==> src/rtl/suro_pkg.sv <==
// Shared suro-v types: memory access size codes, data word, and mem_bridge FSM states.
// Latency: n/a (types and a helper function only).
// Backpressure: n/a.
package suro_pkg;

  // funct3 access size encoding used by loads and stores
  typedef logic [2:0] mem_addr_t;

  localparam mem_addr_t MEM_B  = 3'b000;
  localparam mem_addr_t MEM_H  = 3'b001;
  localparam mem_addr_t MEM_W  = 3'b010;
  localparam mem_addr_t MEM_BU = 3'b100;
  localparam mem_addr_t MEM_HU = 3'b101;

  typedef logic [31:0] word_t;

  typedef enum logic [2:0] {
    MB_IDLE  = 3'd0,
    MB_REQ0  = 3'd1,
    MB_WAIT0 = 3'd2,
    MB_REQ1  = 3'd3,
    MB_WAIT1 = 3'd4,
    MB_RESP  = 3'd5
  } mem_bridge_state_t;

  // Access width in bytes from the low two funct3 bits; reserved codes fall to a word.
  function automatic logic [2:0] size_bytes(input logic [1:0] sz);
    case (sz)
      2'b00:   return 3'd1;
      2'b01:   return 3'd2;
      default: return 3'd4;
    endcase
  endfunction

endpackage

==> src/rtl/mem_bridge_lane_align.sv <==
// Byte-lane steering for mem_bridge: store strobes/data shift, load merge and extension.
// Latency: purely combinational.
// Backpressure: none; follows its inputs.
// Ports: off (byte offset), size (funct3), merged_rdata ({beat1,beat0}), wdata ->
//        strb (8 lanes over two beats), wdata_sh (64-bit shifted store data), rdata_ext.
module lane_align
  import suro_pkg::*;
(
  input  logic [1:0]  off,
  input  logic [2:0]  size,
  input  logic [63:0] merged_rdata,
  input  logic [31:0] wdata,
  output logic [7:0]  strb,
  output logic [63:0] wdata_sh,
  output logic [31:0] rdata_ext
);

  logic [7:0]  base_mask;
  logic [5:0]  sh;
  logic [31:0] rd_lo;

  always_comb begin
    case (size[1:0])
      2'b00:   base_mask = 8'h01;
      2'b01:   base_mask = 8'h03;
      default: base_mask = 8'h0F;
    endcase
    sh       = {off, 3'b000};
    strb     = base_mask << off;
    wdata_sh = {32'h0, wdata} << sh;
    // Picking 32 bits at the byte offset is the same as shifting right and keeping the low word.
    rd_lo    = merged_rdata[sh +: 32];
    case (size)
      MEM_B:   rdata_ext = {{24{rd_lo[7]}},  rd_lo[7:0]};
      MEM_H:   rdata_ext = {{16{rd_lo[15]}}, rd_lo[15:0]};
      MEM_BU:  rdata_ext = {24'h0, rd_lo[7:0]};
      MEM_HU:  rdata_ext = {16'h0, rd_lo[15:0]};
      default: rdata_ext = rd_lo;
    endcase
  end

endmodule

==> src/rtl/mem_bridge.sv <==
// Core load/store to word bus bridge: aligns, splits line-crossing accesses, extends loads.
// Latency: zero-wait bus gives accept->core_done of 4 cycles (aligned) or 6 (split).
// Backpressure: holds bus_req_valid/payload until bus_req_ready; waits on bus_rsp_valid.
// Ports: core_* request/completion side, busy status, bus_* word-aligned request/response side.
module mem_bridge
  import suro_pkg::*;
#(
  parameter int ALLOW_MISALIGNED = 1,
  parameter int BUS_AW           = 32
) (
  input  logic              clk,
  input  logic              rst,
  input  logic              core_req,
  input  logic              core_we,
  input  logic [31:0]       core_addr,
  input  logic [2:0]        core_size,
  input  logic [31:0]       core_wdata,
  output logic [31:0]       core_rdata,
  output logic              core_done,
  output logic              core_err,
  output logic              busy,
  output logic              bus_req_valid,
  input  logic              bus_req_ready,
  output logic [BUS_AW-1:0] bus_addr,
  output logic              bus_we,
  output logic [3:0]        bus_wstrb,
  output logic [31:0]       bus_wdata,
  input  logic              bus_rsp_valid,
  input  logic [31:0]       bus_rdata,
  input  logic              bus_rsp_err
);

  mem_bridge_state_t state, state_nxt;

  logic      r_we;
  word_t     r_addr;
  mem_addr_t r_size;
  word_t     r_wdata;
  word_t     beat0_rdata;
  word_t     beat1_rdata;
  logic      r_err;
  logic      r_nobus;   // misalign rejected without touching the bus

  logic        accept;
  logic        cross_in;
  logic        cross_r;
  logic        reject_in;
  logic        beat_sel;
  word_t       beat_addr;
  logic [7:0]  strb;
  logic [63:0] wdata_sh;
  word_t       rdata_ext;

  assign accept    = (state == MB_IDLE) && core_req;
  assign cross_in  = ({1'b0, core_addr[1:0]} + size_bytes(core_size[1:0])) > 3'd4;
  assign cross_r   = ({1'b0, r_addr[1:0]} + size_bytes(r_size[1:0])) > 3'd4;
  assign reject_in = cross_in && (ALLOW_MISALIGNED == 0);

  always_comb begin
    state_nxt = state;
    case (state)
      MB_IDLE:  if (core_req) state_nxt = reject_in ? MB_RESP : MB_REQ0;
      MB_REQ0:  if (bus_req_ready) state_nxt = MB_WAIT0;
      // An error on the first beat abandons the second one.
      MB_WAIT0: if (bus_rsp_valid) state_nxt = (cross_r && !bus_rsp_err) ? MB_REQ1 : MB_RESP;
      MB_REQ1:  if (bus_req_ready) state_nxt = MB_WAIT1;
      MB_WAIT1: if (bus_rsp_valid) state_nxt = MB_RESP;
      MB_RESP:  state_nxt = MB_IDLE;
      default:  state_nxt = MB_IDLE;
    endcase
  end

  always_ff @(posedge clk) begin
    if (rst) begin
      state       <= MB_IDLE;
      r_we        <= 1'b0;
      r_addr      <= '0;
      r_size      <= '0;
      r_wdata     <= '0;
      beat0_rdata <= '0;
      beat1_rdata <= '0;
      r_err       <= 1'b0;
      r_nobus     <= 1'b0;
      core_rdata  <= '0;
      core_done   <= 1'b0;
      core_err    <= 1'b0;
      busy        <= 1'b0;
    end else begin
      state     <= state_nxt;
      // Busy stays up through the completion cycle, which follows RESP.
      busy      <= (state_nxt != MB_IDLE) || (state == MB_RESP);
      core_done <= (state == MB_RESP);
      core_err  <= (state == MB_RESP) && r_err;

      if (accept) begin
        r_we        <= core_we;
        r_addr      <= core_addr;
        r_size      <= core_size;
        r_wdata     <= core_wdata;
        r_err       <= reject_in;
        r_nobus     <= reject_in;
        beat0_rdata <= '0;
        beat1_rdata <= '0;
      end

      if (state == MB_WAIT0 && bus_rsp_valid) begin
        beat0_rdata <= bus_rdata;
        r_err       <= r_err | bus_rsp_err;
      end
      if (state == MB_WAIT1 && bus_rsp_valid) begin
        beat1_rdata <= bus_rdata;
        r_err       <= r_err | bus_rsp_err;
      end

      if (state == MB_RESP && !r_we && !r_nobus) begin
        core_rdata <= rdata_ext;
      end
    end
  end

  lane_align u_lane_align (
    .off          (r_addr[1:0]),
    .size         (r_size),
    .merged_rdata ({beat1_rdata, beat0_rdata}),
    .wdata        (r_wdata),
    .strb         (strb),
    .wdata_sh     (wdata_sh),
    .rdata_ext    (rdata_ext)
  );

  // Payload is a pure function of state and captured regs, so it is stable while stalled.
  assign bus_req_valid = (state == MB_REQ0) || (state == MB_REQ1);
  assign beat_sel      = (state == MB_REQ1);
  assign beat_addr     = {r_addr[31:2], 2'b00} + (beat_sel ? 32'd4 : 32'd0);
  assign bus_addr      = bus_req_valid ? BUS_AW'(beat_addr) : '0;
  assign bus_we        = bus_req_valid && r_we;
  assign bus_wstrb     = (bus_req_valid && r_we) ? (beat_sel ? strb[7:4] : strb[3:0]) : 4'b0000;
  assign bus_wdata     = (bus_req_valid && r_we) ? (beat_sel ? wdata_sh[63:32] : wdata_sh[31:0]) : 32'h0;

endmodule

==> config.mk <==
export PLATFORM = asap7
export DESIGN_NAME = mem_bridge
export DESIGN_NICKNAME = d
export VERILOG_FILES = /design/src/rtl/suro_pkg.sv /design/src/rtl/mem_bridge_lane_align.sv /design/src/rtl/mem_bridge.sv
export SDC_FILE = /design/constraint.sdc
export NUM_CORES = 1
export LEC_CHECK = 0
export BUFFER_PORTS_ARGS = -buffer_cell BUFx2_ASAP7_75t_R
export CORE_MARGIN = 1
export CORE_UTILIZATION = 51
export CORNER = BC
export CTS_BUF_LIST = BUFx8_ASAP7_75t_R
export CTS_CLUSTER_DIAMETER = 15
export CTS_CLUSTER_SIZE = 24
export DETAILED_ROUTE_END_ITERATION = 6
export GPL_TIMING_DRIVEN = 0
export PLACE_DENSITY = 0.75
export SLEW_MARGIN = 40
export SYNTH_ARGS = -nofsm -noshare
export SYNTH_HDL_FRONTEND = slang
export SYNTH_SLANG_ARGS = --single-unit
==> constraint.sdc <==
# times in ps, capacitances in fF
create_clock -name clk -period 360 [get_ports clk]
set_input_delay 108 -clock clk [delete_from_list [all_inputs] [get_ports clk]]
set_output_delay 108 -clock clk [all_outputs]
set_load 0.5 [all_outputs]
# --- Word level (Yosys, flattened, before mapping) ---
# Cells that the tools add are included.
totals:
  register_bits: 171
  inputBits: 106
  out_inout_bits: 105
  elab_cells: 68
classes:
  n_addsub: 2
  order_cmp: 1
  eq_ne: 9
  shift: 3
  n_mux: 22
  bitwise: 1
  reduce_logical: 18
ops:
  columns: ["op", "count"]
  rows:
  - ["two-way mux 32 bit", 6]
  - ["case mux 32 bit (4 select lines)", 1]
  - ["indexed part select 64 x 6 -> 32 bit", 1]
  - ["<< shifter 32 x 5 -> 64 bit", 1]
  - ["adder 32 x 3 -> 32 bit", 1]
  - ["two-way mux 3 bit", 7]
  - ["case mux 3 bit (5 select lines)", 1]
  - ["equality test 3 bit, second input constant", 4]
  - ["two-way mux 4 bit", 2]
  - ["case mux 4 bit (2 select lines)", 1]
  - ["<< shifter 4 x 2 -> 8 bit", 1]
  - ["logical AND 1 bit", 7]
  - ["equality test 3 x 1 -> 1 bit, second input constant", 2]
  - ["equality test 3 x 2 -> 1 bit, second input constant", 2]
  - ["logical NOT 3 bit", 2]
  - ["case mux 3 bit (2 select lines)", 1]
  - ["nonzero test 3 bit", 2]
  - ["nonzero test 2 bit", 2]
  - ["adder 2 x 3 -> 3 bit", 1]
  - ["greater-than comparator 3 bit, second input constant", 1]
  - ["two-way mux 1 bit", 3]
  - ["equality test 2 x 1 -> 1 bit, second input constant", 1]
  - ["logical NOT 1 bit", 2]
  - ["logical NOT 2 bit", 1]
  - ["other kinds (2)", 3]

# --- Depth between registers and ports, before layout ---
# Gate-level depths: netlist of the first run.
depth:
  depth_word: 10
  depth_mapped: 8
  depth_no_buf: 5

# --- Modules after synthesis ---
# A second synthesis of the first run with hierarchy kept.
unflattened:
  cells_unflattened: 1363
  area_unflattened_um2: 156.356
modules_own_cells:
  columns: ["module", "instances", "cells_each", "area_per_inst_um2", "seq_area_each_um2"]
  rows:
  - ["mem_bridge", 1, 1016, 124.353, 49.864]
  - ["lane_align", 1, 347, 32.003, 0.000]

# --- Worst setup path before layout of the first run ---
# Ideal clock, no wire load.
synth_timing:
  path_type: "register to output"
  from: "register r_addr[6]"
  to: "output bus_addr[31]"
  arrival_ps: 208.1
  required_ps: 252.0
  setup_slack_ps: 43.9
  stages_incl_launch_ff: 7
  n_path_buf: 1
  path_cell_list: "DFFHQNx1 > OR4x1 > OR4x2 > OR4x1 > BUFx6f > OA211x2 > AO21x2"
synth_via:
  elab_chain_cells: 2
synth_rtl:
  columns: ["item", "line", "text"]
  rows:
  - ["start: declaration", "mem_bridge.sv:36", "word_t r_addr;"]
  - ["start signal: assignment", "mem_bridge.sv:97", "r_addr <= core_addr;"]
  - ["adder 32 x 3 -> 32 bit", "mem_bridge.sv:134", "assign beat_addr = {r_addr[31:2], 2'b00} + (beat_sel ? 32'd4 : 32'd0);"]
  - ["two-way mux 32 bit", "mem_bridge.sv:135", "assign bus_addr = bus_req_valid ? BUS_AW'(beat_addr) : '0;"]
  - ["end: declaration", "mem_bridge.sv:24", "output logic [BUS_AW-1:0] bus_addr,"]
# Every way passes these cells.

# --- Worst setup path in the final report of the first run ---
layout_timing:
  from: "register r_addr[10]"
  to: "output bus_addr[31]"
# Same word-level chain as after synthesis.

==> results.cfg, run 1 <==
[status]
outcome = complete, but fails checks
failed_checks = negative setup slack

[timing]
worstMarginPinSlew_ps = 51.36
fin_crit_sh = 1.065
hold_viol_final = 0
skew_ps = 4.398
slew_headroom = 0.8395
setup_ws_ps = -23.47
hold_slack_ps = 39.35
slew_violations = 0
setup_violations = 22
post-route-min-period_ps = 383.5
fmaxAchievable_mhz = 2608
rsz0062_at_grt = true

[power]
power_switching_mw = 0.6025
seqPwrFrac = 0.423
pwr-share-clk = 0.306
vdd.ir_drop.worst_uv = 4283
p_comb_frac = 0.271
switching_share = 0.3261
static-leakage-power_nw = 115.7
intPower_mw = 1.245
power_density_nw_per_um2 = 10900

[logic_synthesis]
synth_ff_type = DFFHQNx1
async_reset_ff_frac = 0
seq_area_frac_synth = 0.3332
syn_area_um2 = 142.7
ys_seq_elements = 163
syn_area_per_cell_um2 = 0.1192
yosys_warnings = 1
syn_inst = 1197
synthDistinctLibCells = 30

[placement]
post-place-ws_ps = 7.560
gp_congestion = 0.5924
io_buffers = 208
dp_hpwl_mm = 2.985

[layout]
num-nets-final = 1545
layout-drive-gt1-share = 0.5138
postLayoutCoreUtil = 0.6168
antennaDiodeCount = 0
area_growth_pct = 18.83

[worst_setup_path]
crit_type = reg2out
worstSetupStartpointType = register
worstPathCellList = OR4x1 -> OR4x2 -> OR4x1 -> BUFx6f -> OA211x2 -> AO21x2 -> BUFx3
endpoint_kind = primary output
cp_max_fo = 5
cp_slowest_cell = DFFHQNx1
worstPathArrival_ps = 275
worstPathRequired_ps = 252
path_common_cell = OR4x1
worst_path_largest_cell_delay_ps = 45

[route]
drt-wirelength-per-cell_um = 2.429
wirelength_mm = 3.824
dr.pass1.iters = 4
num_vias = 11960
drc_errors = 0
vias_per_cell = 7.600
drt_iter0_markers = 323
ant_nets = 0

[floorplanning]
core-area_um2 = 274.8
die_h_um = 18.72
rows = 61
die-area_um2 = 350.6
ios = 211
start_util = 0.5191
die_w_um = 18.72

[global_route]
grt_pass1_wl_mm = 5.685
grt_max_degree = 20
globalRouteOverflowTotal = 0
grt_pass1_vias = 10680
grt_usage = 0.1295

[cts]
cts.path.max_buffers = 2
holdBufCountCts = 0
htree_levels = 4
cts-root-buf = BUFx8
path_clk_slew_ps = 15
cts_tree = built
cts.sinks = 163
clk_latency_ps = 50
cts_made_buffers = 17

[flow_run]
maxCapViolations = 0

[worst_hold_path]
worstHoldPathType = reg2reg
[critical path: cells and delay by family (launching register included)]
| kind | cells | cell delay (ps) |
|---|---|---|
| buf+inv | 2 | 30 |
| flops | 1 | 45 |
| compound gates | 2 | 40 |
| simple gates | 3 | 109 |
[logic make-up after synthesis]
kind of cell / count (synthesis) / share of synthesized area
AO/OA/AOI/OAI: 358 / 0.2872
flip-flops: 163 / 0.3332
AND/OR/NAND/NOR: 435 / 0.2695
buffers and inverters: 225 / 0.09291
XOR/XNOR: 15 / 0.01686
other: 1 / 0.0003066
[power groups by stage]
stage,clock network (mW),logic (mW),registers (mW)
finish,0.565,0.501,0.782
global route,0.586,0.520,0.783
CTS,0.567,0.495,0.782
detailed placement,0,0.483,0.806
global placement,0,0.481,0.806
floorplan,0,0.392,0.800
[cells in the mapped netlist, types with 22 or more instances]
library cell	instances	area share
OA21x2	67	0.048
DFFHQNx1	163	0.33
BUFx2	107	0.055
NOR2x1	22	0.013
OA211x2	163	0.13
AO22x1	32	0.029
OR3x1	54	0.033
AND3x1	45	0.028
NAND2x1	182	0.11
OR2x2	32	0.020
AND2x2	81	0.050
INVx1	114	0.035
AOI21x1	27	0.022
AO21x1	35	0.021
[cell type report]
cell class	count	area, um^2
fill	1528	105.3
clock inverter	15	2.887
clock buffer	17	2.974
tap	122	3.558
sequential	163	47.57
buffer	107	8.267
inverter	114	5.059
tie	2	0.08748
timing repair buffer	226	17.15
multi-input combinational	808	81.95
[layout by cell type (no fill, tap or decap), types with 13 or more instances in the layout]
cell      synthesis  routed
AOI21x1          27      27
OA211x2         163     163
BUFx8             0      17
DFFHQNx1        163     160
OR3x1            54      53
XOR2x2           13      13
OA21x2           67      67
INVx1           114     109
NAND2x1         182     180
AO22x1           32      32
BUFx2           107     277
NOR2x1           22      22
AND3x1           45      45
AND2x2           81      81
OR2x2            32      32
AO21x1           35      35
BUFx3             2      50
[repair_timing]
action                                  4_1_cts  5_1_grt
setup buffers                                13        4
endpoints found under the hold margin         0        0
pin swaps                                    28       16
endpoints found under the setup margin       56       56
cloned                                        1        0
resized for setup                            43       16
[worst paths after layout]
| path | cells past startpoint | slack (ps) | end | from |
|---|---|---|---|---|
| worst min register to register | 2 | 39 | core_err | r_err |
| worst max-delay path | 7 | -23 | bus_addr[31] | r_addr[10] |
| worst min-delay path | 2 | 39 | core_err | r_err |
| worst max register to register | 7 | 136 | r_addr[25] | state[1] |
[metrics by stage]
step / instances / total power [mW] / area (um^2) / TNS [ps]
final: 1574 / 1.848 / 169.5 / -339.9
after global routing: 1574 / 1.889 / 169.5 / -461.5
after CTS: 1572 / 1.844 / 169.2 / -344.1
after detailed placement: 1528 / 1.289 / 161.4 / 0
after global placement: 1528 / 1.287 / 161.4 / 0
after floorplan: 1198 / 1.191 / 142.7 / 0
[registers in the layout, summed over array words and instances (netlist names)]
| name | count |
|---|---|
| beat0_rdata | 32 |
| core_rdata | 32 |
| r_addr | 32 |
| r_wdata | 32 |
| beat1_rdata | 24 |
| r_size | 3 |
| state | 3 |
| busy | 1 |
| core_done | 1 |
| core_err | 1 |
| r_err | 1 |
| r_we | 1 |
[layer usage]
layer  routed length, um  track usage  up-vias
M2                  1445       0.3099     6344
M3                  1722       0.2477      896
M4                   514      0.04176      146
M7                     0            0        -
M5                   141      0.03569        0
M6                     0            0        0
M1                     -            -     4577
No activity file was read; power rests on OpenSTA's default activity.
==> run 2, diff against run 1 <==
--- a/config.mk
+++ b/config.mk
@@ -14,7 +14,7 @@
 export CTS_CLUSTER_SIZE = 24
 export DETAILED_ROUTE_END_ITERATION = 6
 export GPL_TIMING_DRIVEN = 0
-export PLACE_DENSITY = 0.75
+export PLACE_DENSITY = 0.78
 export SLEW_MARGIN = 40
 export SYNTH_ARGS = -nofsm -noshare
 export SYNTH_HDL_FRONTEND = slang
==> constraint.sdc (replaced) <==
# times in ps, capacitances in fF
create_clock -name clk -period 340 [get_ports clk]
set_input_delay 102 -clock clk [delete_from_list [all_inputs] [get_ports clk]]
set_output_delay 102 -clock clk [all_outputs]
set_load 0.5 [all_outputs]
==> run 2 against run 1 <==
  * The flow still finishes with violations (negative setup slack)
  * Total power is 6.8% higher
  * Worst setup slack worse by 9.1 ps
  * Non-clock buffer count is 7 higher
  * Sequential power is 5.9% higher
  * Global-route usage is 0.11 points lower
  * Critical path type unchanged
  * Critical endpoint is now bus_addr[9]
==> results.cfg, run 2 (synthesized netlist as in run 1, its figures left out) <==
[status]
outcome = complete, but fails checks
failed_checks = negative setup slack

[layout]
num-nets-final = 1553
area_growth_pct = 20.38
mostFrequentLayoutCell = BUFx2
seq_area_um2 = 47.59
final_cells = 1582
postLayoutCoreUtil = 0.6249
antennaDiodeCount = 0
n_fill_cell = 1517
final_cell_mix = BUFx2, NAND2x1, OA211x2, DFFHQNx1, INVx1
multi_input_area_um2 = 82.23
layout-drive-gt1-share = 0.5185

[placement]
dp_hpwl_mm = 2.975
gp_congestion = 0.6055
place_inst = 1528
io_buffers = 208
post-place-ws_ps = -2.951

[cts]
cts_made_buffers = 17
path_clk_slew_ps = 16
holdBufCountCts = 0
clk_latency_ps = 50
cts-root-buf = BUFx8
cts.sinks = 163
cts_tree = built
htree_levels = 4
cts.path.max_buffers = 2

[worst_setup_path]
cp_max_fo = 5
cp_num_buf_inv = 2
worstPathArrival_ps = 271
worst_path_largest_cell_delay_ps = 44
crit_type = reg2out
cp_top_family = simple AND/OR/NAND/NOR gates
worstSetupStartpointType = register
endpoint_kind = primary output
rr_worst_depth = 9
cp_slowest_cell = DFFHQNx2
worstPathCellList = OR3x1 -> OR4x2 -> BUFx3 -> OR5x1 -> XOR2x2 -> AND2x2 -> BUFx2
crit_cells = 7
worstPathRequired_ps = 238

[timing]
worstMarginPinSlew_ps = 51.20
rsz0062_at_grt = true
slew_violations = 0
setup_ws_ps = -32.60
slew_headroom = 0.8400
skew_ps = 3.906
setup_violations = 34
hold_viol_final = 0
post-route-min-period_ps = 372.6
fmaxAchievable_mhz = 2684
fin_crit_sh = 1.096

[global_route]
globalRouteOverflowTotal = 0
grt.busiest_layer = M2
grtUsagem2 = 0.3094
grt_pass1_wl_mm = 5.661
grt_util_m3 = 0.2396
grt_pass1_vias = 10630
grt_usage = 0.1284
grt_use_m4 = 0.04176
grt_max_degree = 20

[route]
dr.pass1.iters = 4
num_vias = 12050
route.m4.wl_um = 528
drc_errors = 0
ant_nets = 0
wirelength_mm = 3.798
wl_m2_mm = 1.413
drt_iter0_markers = 306
m3_length_mm = 1.699
vias_per_cell = 7.615
drt-wirelength-per-cell_um = 2.401

[power]
power_density_nw_per_um2 = 11500
static-leakage-power_nw = 119.0
vdd.ir_drop.worst_uv = 4079

[floorplanning]
start_util = 0.5191
rows = 61
die_w_um = 18.72
ios = 211
core-area_um2 = 274.8
die_h_um = 18.72
die-area_um2 = 350.6

[flow_run]
maxCapViolations = 0

[worst_hold_path]
holdPathStages = 2
worstHoldPathType = reg2reg
run 2: cell count changes in the layout (fill, tap and decap cells not counted), moves of 5 or more:
cell / delta
BUFx2: -23
BUFx3: +14
BUFx4f: +5
BUFx6f: +10
run 2: path summary, 6_finish.rpt:
kind / to / startpoint / slack, ps
setup / recovery: bus_addr[9] / r_addr[2] / -33
hold / removal: core_err / r_err / 42
setup reg to reg: r_wdata[30] / state[0] / 90
hold reg to reg: core_err / r_err / 42
run 2: per-stage QoR:
step                      TNS [ps]  total power [mW]  area [um^2]  hold WS [ps]
final                       -573.0             1.974        171.7         41.73
after CTS                   -619.0             1.957        169.5         42.29
after global routing        -746.3             2.016        171.7         44.37
after detailed placement    -2.951             1.365        161.4         41.43
after floorplan                  0             1.261        142.7         39.79
after global placement      -2.873             1.361        161.4         41.42
run 2: report_power, final:
| part | switching [mW] | internal [mW] | total [mW] |
|---|---|---|---|
| sequential | 0.0463 | 0.782 | 0.828 |
| combinational | 0.264 | 0.284 | 0.548 |
| clock | 0.333 | 0.265 | 0.598 |
run 2: per-layer routing:
metal / share of wire / up-vias
M1: - / 4594
M2: 0.37 / 6211
M3: 0.45 / 1056
M4: 0.14 / 179
M5: 0.039 / 7
M6: 0.0016 / 0
M7: 0 / -
run 2: cell type report:
class	count	share of cell area
clock buffer	17	0.01732
timing repair buffer	232	0.1052
buffer	108	0.05357
sequential	163	0.2771
tie	2	0.0005094
tap	122	0.02072
multi-input combinational	809	0.4789
inverter	114	0.02989
clock inverter	15	0.01681
run 2: worst reg2reg max path, stage by stage, from the launching register on:
cell      delay (ps)
DFFHQNx2          50
BUFx3             18
BUFx6f            12
INVx6              7
BUFx3             16
OR4x1             36
BUFx2             31
BUFx2             36
NAND2x1           15
OA211x2           21
run 2: timing repair:
item | in CTS | in global routing
gates resized for setup | 55 | 59
gates cloned | 3 | 1
pin swaps | 14 | 44
setup buffers | 10 | 11
endpoints found under the setup margin | 66 | 60
